### src/rtl/keypad_scanner.sv
// 4x4 matrix keypad scanner: walks a low row, debounces the first low column, emits a one-cycle key event.
// Latency: 2-cycle synchronizer + up to 4 scan ticks + DEBOUNCE_SCANS ticks + 1 cycle; no backpressure, events are fire-and-forget.
module keypad_scanner #(
    parameter int F_CLK          = 50000000,
    parameter int F_SCAN         = 1000,
    parameter int DEBOUNCE_SCANS = 20
) (
    input  logic       i_clk,
    input  logic       i_rst,
    input  logic [3:0] i_key_col,
    output logic [3:0] o_key_row,
    output logic [3:0] o_key_code,
    output logic       o_key_valid,
    output logic       o_key_held
);
    localparam int TICK_DIV = F_CLK / F_SCAN;
    localparam int TW       = (TICK_DIV > 1) ? $clog2(TICK_DIV) : 1;
    localparam int CW       = $clog2(DEBOUNCE_SCANS + 1);
    localparam logic [TW-1:0] TICK_LAST = TW'(TICK_DIV - 1);
    localparam logic [CW-1:0] CNT_MAX   = CW'(DEBOUNCE_SCANS);

    typedef enum logic [1:0] {S_SCAN, S_DEBOUNCE, S_HELD} state_t;

    state_t          r_state, w_state_nxt;
    logic [TW-1:0]   r_tick_cnt;
    logic [3:0]      r_col_s1, r_col_s2;
    logic [1:0]      r_row, w_row_nxt;
    logic [3:0]      r_key_row;
    logic [CW-1:0]   r_cnt, w_cnt_nxt, w_cnt_inc;
    logic [1:0]      r_lat_col, w_lat_col_nxt;
    logic [3:0]      r_key_code;
    logic            r_key_valid, r_key_held;
    logic            w_tick, w_any_low, w_lat_low, w_accept, w_release;
    logic [1:0]      w_low_col;

    assign w_tick    = (r_tick_cnt == TICK_LAST);
    assign w_any_low = ~&r_col_s2;
    assign w_lat_low = ~r_col_s2[r_lat_col];
    assign w_cnt_inc = (r_cnt == CNT_MAX) ? r_cnt : r_cnt + 1'b1;

    // Lowest-index pressed column wins when several keys share the row.
    always_comb begin
        w_low_col = 2'd0;
        if (!r_col_s2[0])      w_low_col = 2'd0;
        else if (!r_col_s2[1]) w_low_col = 2'd1;
        else if (!r_col_s2[2]) w_low_col = 2'd2;
        else if (!r_col_s2[3]) w_low_col = 2'd3;
    end

    always_comb begin
        w_state_nxt   = r_state;
        w_row_nxt     = r_row;
        w_cnt_nxt     = r_cnt;
        w_lat_col_nxt = r_lat_col;
        w_accept      = 1'b0;
        w_release     = 1'b0;
        case (r_state)
            S_SCAN: if (w_tick) begin
                if (w_any_low) begin
                    w_lat_col_nxt = w_low_col;
                    w_cnt_nxt     = '0;
                    w_state_nxt   = S_DEBOUNCE;
                end else begin
                    w_row_nxt = r_row + 2'd1;
                end
            end
            S_DEBOUNCE: if (w_tick) begin
                if (w_lat_low) begin
                    if (w_cnt_inc == CNT_MAX) begin
                        w_accept    = 1'b1;
                        w_cnt_nxt   = '0;
                        w_state_nxt = S_HELD;
                    end else begin
                        w_cnt_nxt = w_cnt_inc;
                    end
                end else begin
                    w_cnt_nxt   = '0;
                    w_row_nxt   = r_row + 2'd1;
                    w_state_nxt = S_SCAN;
                end
            end
            S_HELD: if (w_tick) begin
                // Any bounce back to pressed restarts the release count.
                if (!w_lat_low) begin
                    if (w_cnt_inc == CNT_MAX) begin
                        w_release   = 1'b1;
                        w_cnt_nxt   = '0;
                        w_row_nxt   = r_row + 2'd1;
                        w_state_nxt = S_SCAN;
                    end else begin
                        w_cnt_nxt = w_cnt_inc;
                    end
                end else begin
                    w_cnt_nxt = '0;
                end
            end
            default: w_state_nxt = S_SCAN;
        endcase
    end

    always_ff @(posedge i_clk) begin
        if (i_rst) begin
            r_state     <= S_SCAN;
            r_tick_cnt  <= '0;
            r_col_s1    <= 4'hF;
            r_col_s2    <= 4'hF;
            r_row       <= 2'd0;
            r_key_row   <= 4'b1110;
            r_cnt       <= '0;
            r_lat_col   <= 2'd0;
            r_key_code  <= 4'h0;
            r_key_valid <= 1'b0;
            r_key_held  <= 1'b0;
        end else begin
            r_tick_cnt  <= w_tick ? '0 : r_tick_cnt + 1'b1;
            r_col_s1    <= i_key_col;
            r_col_s2    <= r_col_s1;
            r_state     <= w_state_nxt;
            r_row       <= w_row_nxt;
            r_key_row   <= ~(4'b0001 << w_row_nxt);
            r_cnt       <= w_cnt_nxt;
            r_lat_col   <= w_lat_col_nxt;
            r_key_valid <= w_accept;
            if (w_accept) begin
                r_key_code <= {r_row, r_lat_col};
                r_key_held <= 1'b1;
            end else if (w_release) begin
                r_key_held <= 1'b0;
            end
        end
    end

    assign o_key_row   = r_key_row;
    assign o_key_code  = r_key_code;
    assign o_key_valid = r_key_valid;
    assign o_key_held  = r_key_held;
endmodule

### config.mk
export PLATFORM = ihp-sg13g2
export DESIGN_NAME = keypad_scanner
export DESIGN_NICKNAME = d
export VERILOG_FILES = /design/src/rtl/keypad_scanner.sv
export SDC_FILE = /design/constraint.sdc
export NUM_CORES = 1
export LEC_CHECK = 0
export ABC_AREA = 0
export BUFFER_PORTS_ARGS = -buffer_cell sg13g2_buf_4
export CORE_AREA = 35 35 111 133
export CTS_BUF_LIST = sg13g2_buf_4
export CTS_CLUSTER_DIAMETER = 50
export DETAILED_ROUTE_END_ITERATION = 8
export DIE_AREA = 0 0 146 168
export HOLD_SLACK_MARGIN = 0.02
export PLACE_DENSITY = 0.81
export SKIP_CTS_REPAIR_TIMING = 1
export SLEW_MARGIN = 10
export SYNTH_ARGS = -nofsm -noshare
export SYNTH_HDL_FRONTEND = slang
export SYNTH_SLANG_ARGS = --single-unit
export TNS_END_PERCENT = 10
### constraint.sdc
create_clock -name i_clk -period 1.4 [get_ports i_clk]
set_input_delay 0.28 -clock i_clk [delete_from_list [all_inputs] [get_ports i_clk]]
set_output_delay 0.28 -clock i_clk [all_outputs]
set_load 0.02 [all_outputs]
After elaboration in Yosys (flattened, before gate mapping):

Cells that the tools add are included.
W data, S select, Z words.

* flip-flop bits (word level): 45
* input port bits: 6

* add/subtract/negate cells: 3
* $lt $le $gt $ge: 1
* equal/unequal tests: 12
* shift operators: 1
* multiplexer cells: 41
* bitwise logic cells: 2
* reduce and logical (&&, ||, !) cells: 8

Operator list (count)
* $mux W5: 8
* $mux W2: 19
* $add A16 B1 Y16 const B: 1
* $eq A16 B16 Y1 const B: 1
* $pmux W5 S3: 1
* $ne A2 B2 Y1 const B: 6
* $pmux W2 S3: 2
* $eq A5 B5 Y1 const B: 2
* $mux W1: 10
* $reduce_and A7 Y1: 1
* $add A5 B1 Y5 const B: 1
* $reduce_and A5 Y1: 1
* $not A4 Y4: 1
* $reduce_and A4 Y1: 1
* $shl A1 B2 Y4 const A: 1
* $lt A2 B3 Y1 const B: 1
* $ne A3 B3 Y1 const B: 1
* $reduce_and A3 Y1: 1
* $reduce_bool A3 Y1: 1
* $add A2 B1 Y2 const B: 1
* $bmux W1 S2: 1
* $eq A2 B1 Y1 const B: 1
* $eq A2 B2 Y1 const B: 1
* $logic_not A2 Y1: 1
* 3 further kinds: 3

Longest topological paths before layout:

Gate-level depths: netlist (run 1).

* depth after elaboration: 9
* mapped depth: 7

Worst setup path before layout (run 1):

No wires, ideal clock.

* path kind: flip-flop to flip-flop
* start: register r_cnt[1]
* end: register r_key_code[1], in the netlist o_key_code[1]
* data arrival time: 1.080 ns
* data required time: 1.274 ns
* path slack: 0.194 ns
* cell stages (with the launch flop): 7
* buffers on the path: 1
* period minus slack after synthesis: 1.206 ns
* path through: dfrbpq_1 buf_8 nand2b_2 o21ai_1 nand4_1 or4_1 a21oi_1

* longest elaborated chain between the ends: 7
* elaborated cells between the ends (all ways): 8
* classes of those cells: add/sub (1); eq/ne (2); mux (5)

RTL lines
* start: declaration: line 29 `logic [CW-1:0] r_cnt, w_cnt_nxt, w_cnt_inc;`
* start signal: assignment: line 121 `r_cnt <= w_cnt_nxt;`
* $add A5 B1 Y5 or $eq A5 B5 Y1 (tied branches): line 39 `assign w_cnt_inc = (r_cnt == CNT_MAX) ? r_cnt : r_cnt + 1'b1;`
* $mux W5 *: line 39
* $eq A5 B5 Y1 *: line 69 `if (w_cnt_inc == CNT_MAX) begin`
* $mux W1 *: line 69
* $mux W1 *: line 68 `if (w_lat_low) begin`
* $mux W1 *: line 67 `S_DEBOUNCE: if (w_tick) begin`
* $mux W1 *: line 57 `case (r_state)`
* end signal: assignment: line 125 `r_key_code <= {r_row, r_lat_col};`
* end: declaration: line 31 `logic [3:0] r_key_code;`

Every way passes the cells marked *; elsewhere a longest branch is shown, timed or not.
A chain may end at the register's enable or synchronous reset.

Worst setup path after layout (run 1):

* start: register r_tick_cnt[1]
* end: register r_state[1]

* longest elaborated chain between the ends: 3
* elaborated cells between the ends (all ways): 5
* classes of those cells: eq/ne (4); reduce/logical (1)

RTL lines
* start: declaration: line 25 `logic [TW-1:0] r_tick_cnt;`
* start signal: assignment: line 115 `r_tick_cnt <= w_tick ? '0 : r_tick_cnt + 1'b1;`
* $eq A16 B16 Y1 *: line 36 `assign w_tick = (r_tick_cnt == TICK_LAST);`
* $ne A2 B2 Y1 (no source line)
* $reduce_and A7 Y1 (no source line) *
* end signal: assignment: line 118 `r_state <= w_state_nxt;`
* end: declaration: line 24 `state_t r_state, w_state_nxt;`

Marked as above.

==> metrics, run 1 <==
sequential area share after synthesis=51.8%; Hold Path End=r_col_s1[3]$_SDFF_PP1_; minimum clock period=1310 ps; leak pwr=156 nW; Simple-Gate Fraction of Synth Area=25.3%; max-fanout violation count=0; synthesized area per cell=17.1 um^2; Via density=5.72; Worst Path Required=1510 ps; # H-tree levels=3; Bufs on Longest Clock Path=2; Final setup viols=0; Num CTS Buffers=9; die area=0.0245 mm^2; Mapped Area=0.00425 mm^2; startpoint types=flop; hold depth=2; Crit. End Element=flop; largest vdd supply drop=5620 uV; Total Negative Setup Slacks=0 ps; Row Count=25; largest family of logic cells by synthesized area=simple AND/OR/NAND/NOR gates; Vias=1906; DRT Pass-1 Iters=4; Placer Congestion=0.481; measured slew at the worst slew-check pin=276 ps; fraction of final layout cells sized beyond drive strength 1=8.71%; chip height=168 um; multiplexer share of the synthesized area=3.92%; top-area cell type share of the netlist area=51.8%; Layout area overhead=18.0%; worst hold slack=225 ps; Worst Hold Launch=i_key_col[3]; pin count of the biggest net entering global routing=9; total track usage=3.97%; CTS tree=built; fill count=352; placed insts=320; Clk Latency, worst-skew pair=230 ps; arrival time worst endpoint=1420 ps; reg2reg setup slack=90 ps; drc violations=0; setup ws final=85.9 ps; Compound-Gate Fraction of Synth Area=9.13%; I/O pins=16; Hold WC Path Type=in2reg; HPWL Detailed=5320 um; most common cell in the netlist=dfrbpq_1; Reg clk slew, reported paths=40 ps; Die Wd=146 um; Crit Reg-Reg Endpoint=r_state[1]$_SDFFE_PP0P_; Overall Power=2.31 mW; antenna violations before repair=0; post-layout util=70.1%; DR iter-0 viols=105; flops & latches, synth=45; Main synth FF type=dfrbpq_1; Top Usage Layer GRT=Metal2; I/O Buffers=15; slew margin rel.=89.0%; Metal2 Use GR=11.0%; Max Cap Viol=0; fin. max-slew vios=0; Post-Place Cell Area=0.00486 mm^2; final cell count without fillers=333; GRT Metal4 Usage=0%; Starting Density=59.3%; outcome=complete, no violations; clock sinks=45; CORE AREA=0.00717 mm^2; GRT Metal3 Usage=5.49%; fin crit share=93.9%; dpl ws=-17.7 ps; post-synth top area cell=dfrbpq_1; worst reg2reg path startpoint=r_tick_cnt[1]$_SDFF_PP0_; Design Area, Final=0.00502 mm^2; most area-consuming cells after synthesis=dfrbpq_1 52%, nor2_1 4.4%, xor2_1 4.1%; CP max FO=5; tap cells=0; clk_skew=7.58 ps; fmax=761 MHz; vias in the first global route=1857; RSZ-0062 raised after global routing=no; cells on worst reg2reg path=6; final wirelength=6830 um; XOR/XNOR Fraction of Synth Area=5.12%; Mapped Cells=249; clk root buf=buf_4; Routed Antenna Nets=0; Yosys cell types=32; Final Hold Fails=0; synth cell count leaders=45 x dfrbpq_1, 26 x nor2_1, 18 x a21oi_1, 14 x nand2_1, 13 x nand3_1; Final nets=338; worst setup path class=reg2reg; global route total overflow=0; Pwr Density=461 mW/mm^2; ANT cells=0; synthesis warning total=1; first-pass GRT wire length=11200 um; DR WL/cell=20.5 um
## area by class of cell
class	instances	area, um^2	share of cell area [%]
Clock buffer	9	131	2.60
Tie cell	45	327	6.51
Timing Repair Buffer	42	417	8.31
Sequential cell	45	2200	43.9
Inverter	12	65.3	1.30
Multi-Input combinational cell	177	1860	37.0
Clock inverter	3	16.3	0.325
## routing by layer
metal	routed length, um	share of wire, %	vias up
Metal1	-	-	1024
Metal5	0	0	-
Metal3	2690	39	54
Metal4	283	4.1	0
Metal2	3860	56	828
## sequential cells by signal, summed over array words and instances (netlist names)
signal       count
o_key_code       4
r_col_s1         4
r_col_s2         4
r_lat_col        2
r_tick_cnt      16
r_state          2
o_key_row        4
r_row            2
o_key_held       1
r_cnt            5
o_key_valid      1
## cells by family after synthesis
kind of cell              Yosys count
and+or+nand+nor                   116
buffers and inverters              26
muxes                               7
xor gates and xnor gates           15
AOI/OAI and AO/OA                  39
DFF                                45
other                               1
## power by group
group          total (mW)  internal, mW  switching [mW]
registers            1.73          1.72         0.00808
clock network       0.516         0.242           0.274
logic              0.0707        0.0276          0.0431
total                2.31          1.99           0.325
## layout by cell type (no fill, tap or decap), drive strengths merged, types with 4 or more instances in the layout
cell	instances
buf	51
dfrbpq	45
tiehi	45
nor2	26
a21oi	18
inv	15
nand2	14
nand3	13
xor2	12
o21ai	12
nand4	10
or2	10
nor2b	8
nand2b	8
nor4	6
and2	5
and4	5
mux2	5
a21o	4
## critical path, stage by stage (launching register included)
cell	delay (ps)
dfrbpq_1	220
and4_1	240
and3_1	210
buf_2	110
nand4_1	160
or3_1	170
a21oi_1	70
## worst max path at each step
stage	slack, ps	end	start	cells past startpoint
2_1_floorplan	190	o_key_code[1]$_SDFFE_PP0P_	r_cnt[1]$_SDFFE_PP0P_	6
3_3_place_gp	40	o_key_row[3]$_SDFF_PP1_	r_tick_cnt[10]$_SDFF_PP0_	6
6_report	90	r_state[1]$_SDFFE_PP0P_	r_tick_cnt[1]$_SDFF_PP0_	6
4_1_cts	-20	o_key_row[1]$_SDFF_PP1_	r_tick_cnt[10]$_SDFF_PP0_	6
3_5_place_dp	-20	o_key_row[1]$_SDFF_PP1_	r_tick_cnt[10]$_SDFF_PP0_	6
5_1_grt	8	r_row[1]$_SDFF_PP0_	r_tick_cnt[15]$_SDFF_PP0_	5
Power figures use the tool's default switching activity.
==> run 2, diff against run 1 <==
- CELL_PAD_IN_SITES_DETAIL_PLACEMENT: default -> 0
- CELL_PAD_IN_SITES_GLOBAL_PLACEMENT: default -> 1
- CORE_AREA: 35 35 111 133 -> 35 35 119 143
- DIE_AREA: 0 0 146 168 -> 0 0 154 178
- PLACE_DENSITY: 0.81 -> default
- PLACE_DENSITY_LB_ADDON: default -> 0.1
==> metrics, run 2 (synthesized netlist as in run 1, its figures left out) <==
outcome=complete, no violations; clk_skew=8.20 ps (+0.618 ps); Design Area, Final=0.00505 mm^2 (+0.54%); largest vdd supply drop=3880 uV (-31%); Worst Path Required=1510 ps (about the same); Max Cap Viol=0 (unchanged); startpoint types=flop; Biggest register=r_tick_cnt; slew margin rel.=90.3% (+1.3 points); ANT cells=0 (unchanged); Starting Density=49.9% (-9.4 points); # H-tree levels=3 (unchanged); fin crit share=93.5% (-0.36 points); Final Hold Fails=0 (unchanged); pin count of the biggest net entering global routing=9 (unchanged); Pwr Density=459 mW/mm^2 (-0.49%); Placer Congestion=0.478 (-0.50%); Via density=5.42 (-5.4%); measured slew at the worst slew-check pin=243 ps (-33.3 ps); CP max FO=8 (+3); I/O Buffers=15 (unchanged); Routed Antenna Nets=0 (unchanged); number of flip-flops in the largest register=16 (unchanged); vias in the first global route=1835 (-1.2%); I/O pins=16 (unchanged); Clk Latency, worst-skew pair=230 ps (about the same); arrival time worst endpoint=1420 ps (about the same); CORE AREA=0.00852 mm^2 (+19%); Bufs on Longest Clock Path=2 (unchanged); minimum clock period=1310 ps (-5.08 ps); worst setup path class=reg2reg; Layout area overhead=18.7%; DRT Pass-1 Iters=4 (unchanged); leak pwr=234 nW (+50%); Crit. End Element=flop; Largest regs=r_tick_cnt: 16 flops, r_cnt: 5 flops; first-pass GRT wire length=10900 um (-2.9%); Vias=1825 (-4.2%); fmax=764 MHz (+0.39%); DR WL/cell=19.8 um (-3.3%); Final nets=342 (+1.2%); DR iter-0 viols=72 (-31%); Num CTS Buffers=9 (unchanged); most frequent cells in the layout=45 x dfrbpq_1, 45 x tiehi, 30 x buf_1, 26 x nor2_1, 24 x buf_4; Row Count=27 (+8.0%); clock sinks=45 (unchanged); CTS tree=built; drc violations=0 (unchanged); Die Wd=154 um (+5.5%); tap cells=0 (unchanged); chip height=178 um (+6.0%); HPWL Detailed=5340 um (+0.33%); Total Negative Setup Slacks=0 ps (unchanged); antenna violations before repair=0 (unchanged); RSZ-0062 raised after global routing=no; final wirelength=6690 um (-2.1%); total track usage=3.47% (-0.50 points); Post-Place Cell Area=0.00489 mm^2 (+0.67%); Final setup viols=0 (unchanged); fin. max-slew vios=0 (unchanged); Hold WC Path Type=in2reg; global route total overflow=0 (unchanged); fraction of final layout cells sized beyond drive strength 1=8.31% (-0.40 points); max-fanout violation count=0 (unchanged); die area=0.0274 mm^2 (+12%); clk root buf=buf_4; Reg clk slew, reported paths=40 ps (about the same)
run 2: cell types whose count changed in the layout (fill, tap and decap cells not counted), sizes merged:
cell / before / now
buf: 51 / 55
run 2: metrics by stage:
stage | utilization (%) | worst slack, ps | instances | total power [mW] | hold slack [ps]
after floorplan | - | 194 | 293 | 1.79 | 266
after global placement | 57.3 | 44.6 | 325 | 1.82 | 269
after detailed placement | 57.3 | 31.7 | 325 | 1.82 | 269
after CTS | 59.1 | 14.0 | 337 | 2.33 | 218
after global routing | 59.2 | 12.2 | 337 | 2.39 | 206
final | 59.2 | 91.0 | 337 | 2.32 | 230
run 2: metal layers:
layer | GRT usage [%] | wire length [um] | up-vias | part of all wire [%]
Metal2 | 8.90 | 3650 | 759 | 55
Metal5 | 0 | 0 | - | 0
Metal4 | 0.162 | 224 | 0 | 3.4
Metal3 | 5.26 | 2810 | 37 | 42
Metal1 | - | - | 1029 | -
run 2: worst max-delay path, cell delays in order (launching register included):
cell and delay, ps:
dfrbpq_1 230, nor4_2 170, and3_2 210, nand3_1 200
nand2b_1 120, buf_1 180, nor2_1 80
run 2: cell type report:
class	instances	area [um^2]
clock buffers	9	131
fillers	477	3480
clock inverters	3	16.3
multi-input cells	177	1860
tie cells	45	327
inverters	12	65.3
repair buffers	46	445
flip-flops and latches	45	2200
run 2: final timing paths:
| path | start | to | slack [ps] | depth (start not counted) |
|---|---|---|---|---|
| setup / recovery | r_tick_cnt[10]$_SDFF_PP0_ | r_tick_cnt[10]$_SDFF_PP0_ | 90 | 6 |
| hold / removal | i_key_col[2] | r_col_s1[2]$_SDFF_PP1_ | 230 | 2 |
| setup reg to reg | r_tick_cnt[10]$_SDFF_PP0_ | r_tick_cnt[10]$_SDFF_PP0_ | 90 | 6 |
| hold reg to reg | r_col_s1[2]$_SDFF_PP1_ | r_col_s2[2]$_SDFF_PP1_ | 280 | 1 |
run 2: power breakdown:
| group | total (mW) | switching (mW) | internal [mW] |
|---|---|---|---|
| combinational | 0.0734 | 0.0441 | 0.0293 |
| clock | 0.517 | 0.275 | 0.242 |
| sequential | 1.72 | 0.00548 | 1.72 |
| total | 2.32 | 0.324 | 1.99 |
==> run 3, diff against run 2 <==
- MAX_ROUTING_LAYER: default -> Metal4
==> metrics, run 3 (synthesized netlist as in run 1, its figures left out) <==
setup ws final=90.5 ps (-0.498 ps); fill count=477 (unchanged); dpl ws=31.7 ps (unchanged); WP buf/inv=1 (unchanged); CP max FO=6 (-2); Final Hold Fails=0 (unchanged); slowest CP cell=and4_1; clk_skew=9.94 ps (+1.74 ps); Metal3 WL=2820 um (+0.28%); final cell count without fillers=337 (unchanged); Clk Latency, worst-skew pair=230 ps (about the same); Routed Antenna Nets=0 (unchanged); drc violations=0 (unchanged); RSZ-0062 raised after global routing=no; chip height=178 um (unchanged); largest vdd supply drop=3880 uV (about the same); slew margin rel.=90.3% (about the same); Post-Place Cell Area=0.00489 mm^2 (unchanged); Row Count=27 (unchanged); fin crit share=93.5% (about the same); Largest regs=r_tick_cnt: 16 flops, r_cnt: 5 flops; Final nets=342 (unchanged); arrival time worst endpoint=1420 ps (about the same); startpoint types=flop; die area=0.0274 mm^2 (unchanged); Bufs on Longest Clock Path=2 (unchanged); delay-heaviest family, CP=simple AND/OR/NAND/NOR gates; Metal4 wire len=238 um (+6.3%); fraction of final layout cells sized beyond drive strength 1=8.31% (unchanged); outcome=complete, no violations; placed insts=325 (unchanged); Reg clk slew, reported paths=50 ps (about the same); Biggest register=r_tick_cnt; Final setup viols=0 (unchanged); ANT cells=0 (unchanged); number of flip-flops in the largest register=16 (unchanged); tap cells=0 (unchanged); I/O pins=16 (unchanged); fin. max-slew vios=0 (unchanged); Hold WC Path Type=in2reg; max-fanout violation count=0 (unchanged); antenna violations before repair=0 (unchanged); DRT Pass-1 Iters=4 (unchanged); vias in the first global route=1842 (+0.38%); leak pwr=234 nW (unchanged); measured slew at the worst slew-check pin=242 ps (-0.654 ps); Crit path largest cell delay=240 ps (about the same); Via density=5.46 (+0.88%); critical path, cell by cell=and4_1 -> and3_1 -> buf_1 -> nand4_1 -> or3_1 -> a21oi_1; Num CTS Buffers=9 (unchanged); HPWL Detailed=5340 um (unchanged); final wirelength=6700 um (+0.16%); CORE AREA=0.00852 mm^2 (unchanged); total track usage=4.82% (+1.3 points); Design Area, Final=0.00505 mm^2 (unchanged); global route total overflow=0 (unchanged); worst setup path class=reg2reg; most frequent cells in the layout=45 x dfrbpq_1, 45 x tiehi, 30 x buf_1, 26 x nor2_1, 24 x buf_4; Max Cap Viol=0 (unchanged); Layout area overhead=18.7% (unchanged); first-pass GRT wire length=10900 um (+0.13%); Crit. End Element=flop; pin count of the biggest net entering global routing=9 (unchanged); fmax=764 MHz (about the same); Die Wd=154 um (unchanged); I/O Buffers=15 (unchanged); clk root buf=buf_4; Starting Density=49.9% (unchanged); Pwr Density=459 mW/mm^2 (+0.13%); length of routed wiring on Metal2=3640 um (-0.27%); Placer Congestion=0.588 (+23%); minimum clock period=1310 ps (+0.498 ps); Vias=1841 (+0.88%); Worst Path Required=1510 ps (about the same); DR WL/cell=19.9 um (+0.16%); # H-tree levels=3 (unchanged); clock sinks=45 (unchanged); DR iter-0 viols=71 (-1.4%); Total Negative Setup Slacks=0 ps (unchanged); CTS tree=built
[run 3: metal layers]
| metal | track usage (%) | up-vias | share of wire [%] |
|---|---|---|---|
| Metal1 | - | 1030 | - |
| Metal2 | 8.95 | 767 | 54 |
| Metal3 | 5.26 | 44 | 42 |
| Metal4 | 0.114 | 0 | 3.6 |
| Metal5 | - | - | 0 |
[run 3: report_power, final]
group / switching, mW / internal, mW / total, mW
sequential: 0.00549 / 1.72 / 1.72
combinational: 0.0438 / 0.0293 / 0.0731
clock: 0.278 / 0.243 / 0.521
total: 0.327 / 1.99 / 2.32
[run 3: final cells by class]
type,count,area (um^2),share of cell area (%)
Timing Repair Buffer,46,445,8.81
Tie cell,45,327,6.47
Inverter,12,65.3,1.29
Multi-Input combinational cell,177,1860,36.8
Clock buffer,9,131,2.59
Clock inverter,3,16.3,0.324
Sequential cell,45,2200,43.7
[run 3: worst register-to-register path, stage delays in order (launching register included)]
cell and delay [ps]:
dfrbpq_1 210, and4_1 240, and3_1 190, buf_1 130
nand4_1 180, or3_1 170, a21oi_1 80
[run 3: final timing paths]
kind	slack, ps	end	cells past startpoint	start
setup reg to reg	90	r_state[1]$_SDFFE_PP0P_	6	r_tick_cnt[2]$_SDFF_PP0_
hold reg to reg	280	r_col_s2[2]$_SDFF_PP1_	1	r_col_s1[2]$_SDFF_PP1_
setup / recovery	90	r_state[1]$_SDFFE_PP0P_	6	r_tick_cnt[2]$_SDFF_PP0_
hold / removal	230	r_col_s1[2]$_SDFF_PP1_	2	i_key_col[2]
[run 3: per-stage QoR]
step	hold slack [ps]	utilization, %	power, mW
after CTS	218	59.1	2.33
after global placement	269	57.3	1.82
after floorplan	266	-	1.79
after detailed placement	269	57.3	1.82
final	230	59.2	2.32
after global routing	206	59.2	2.39
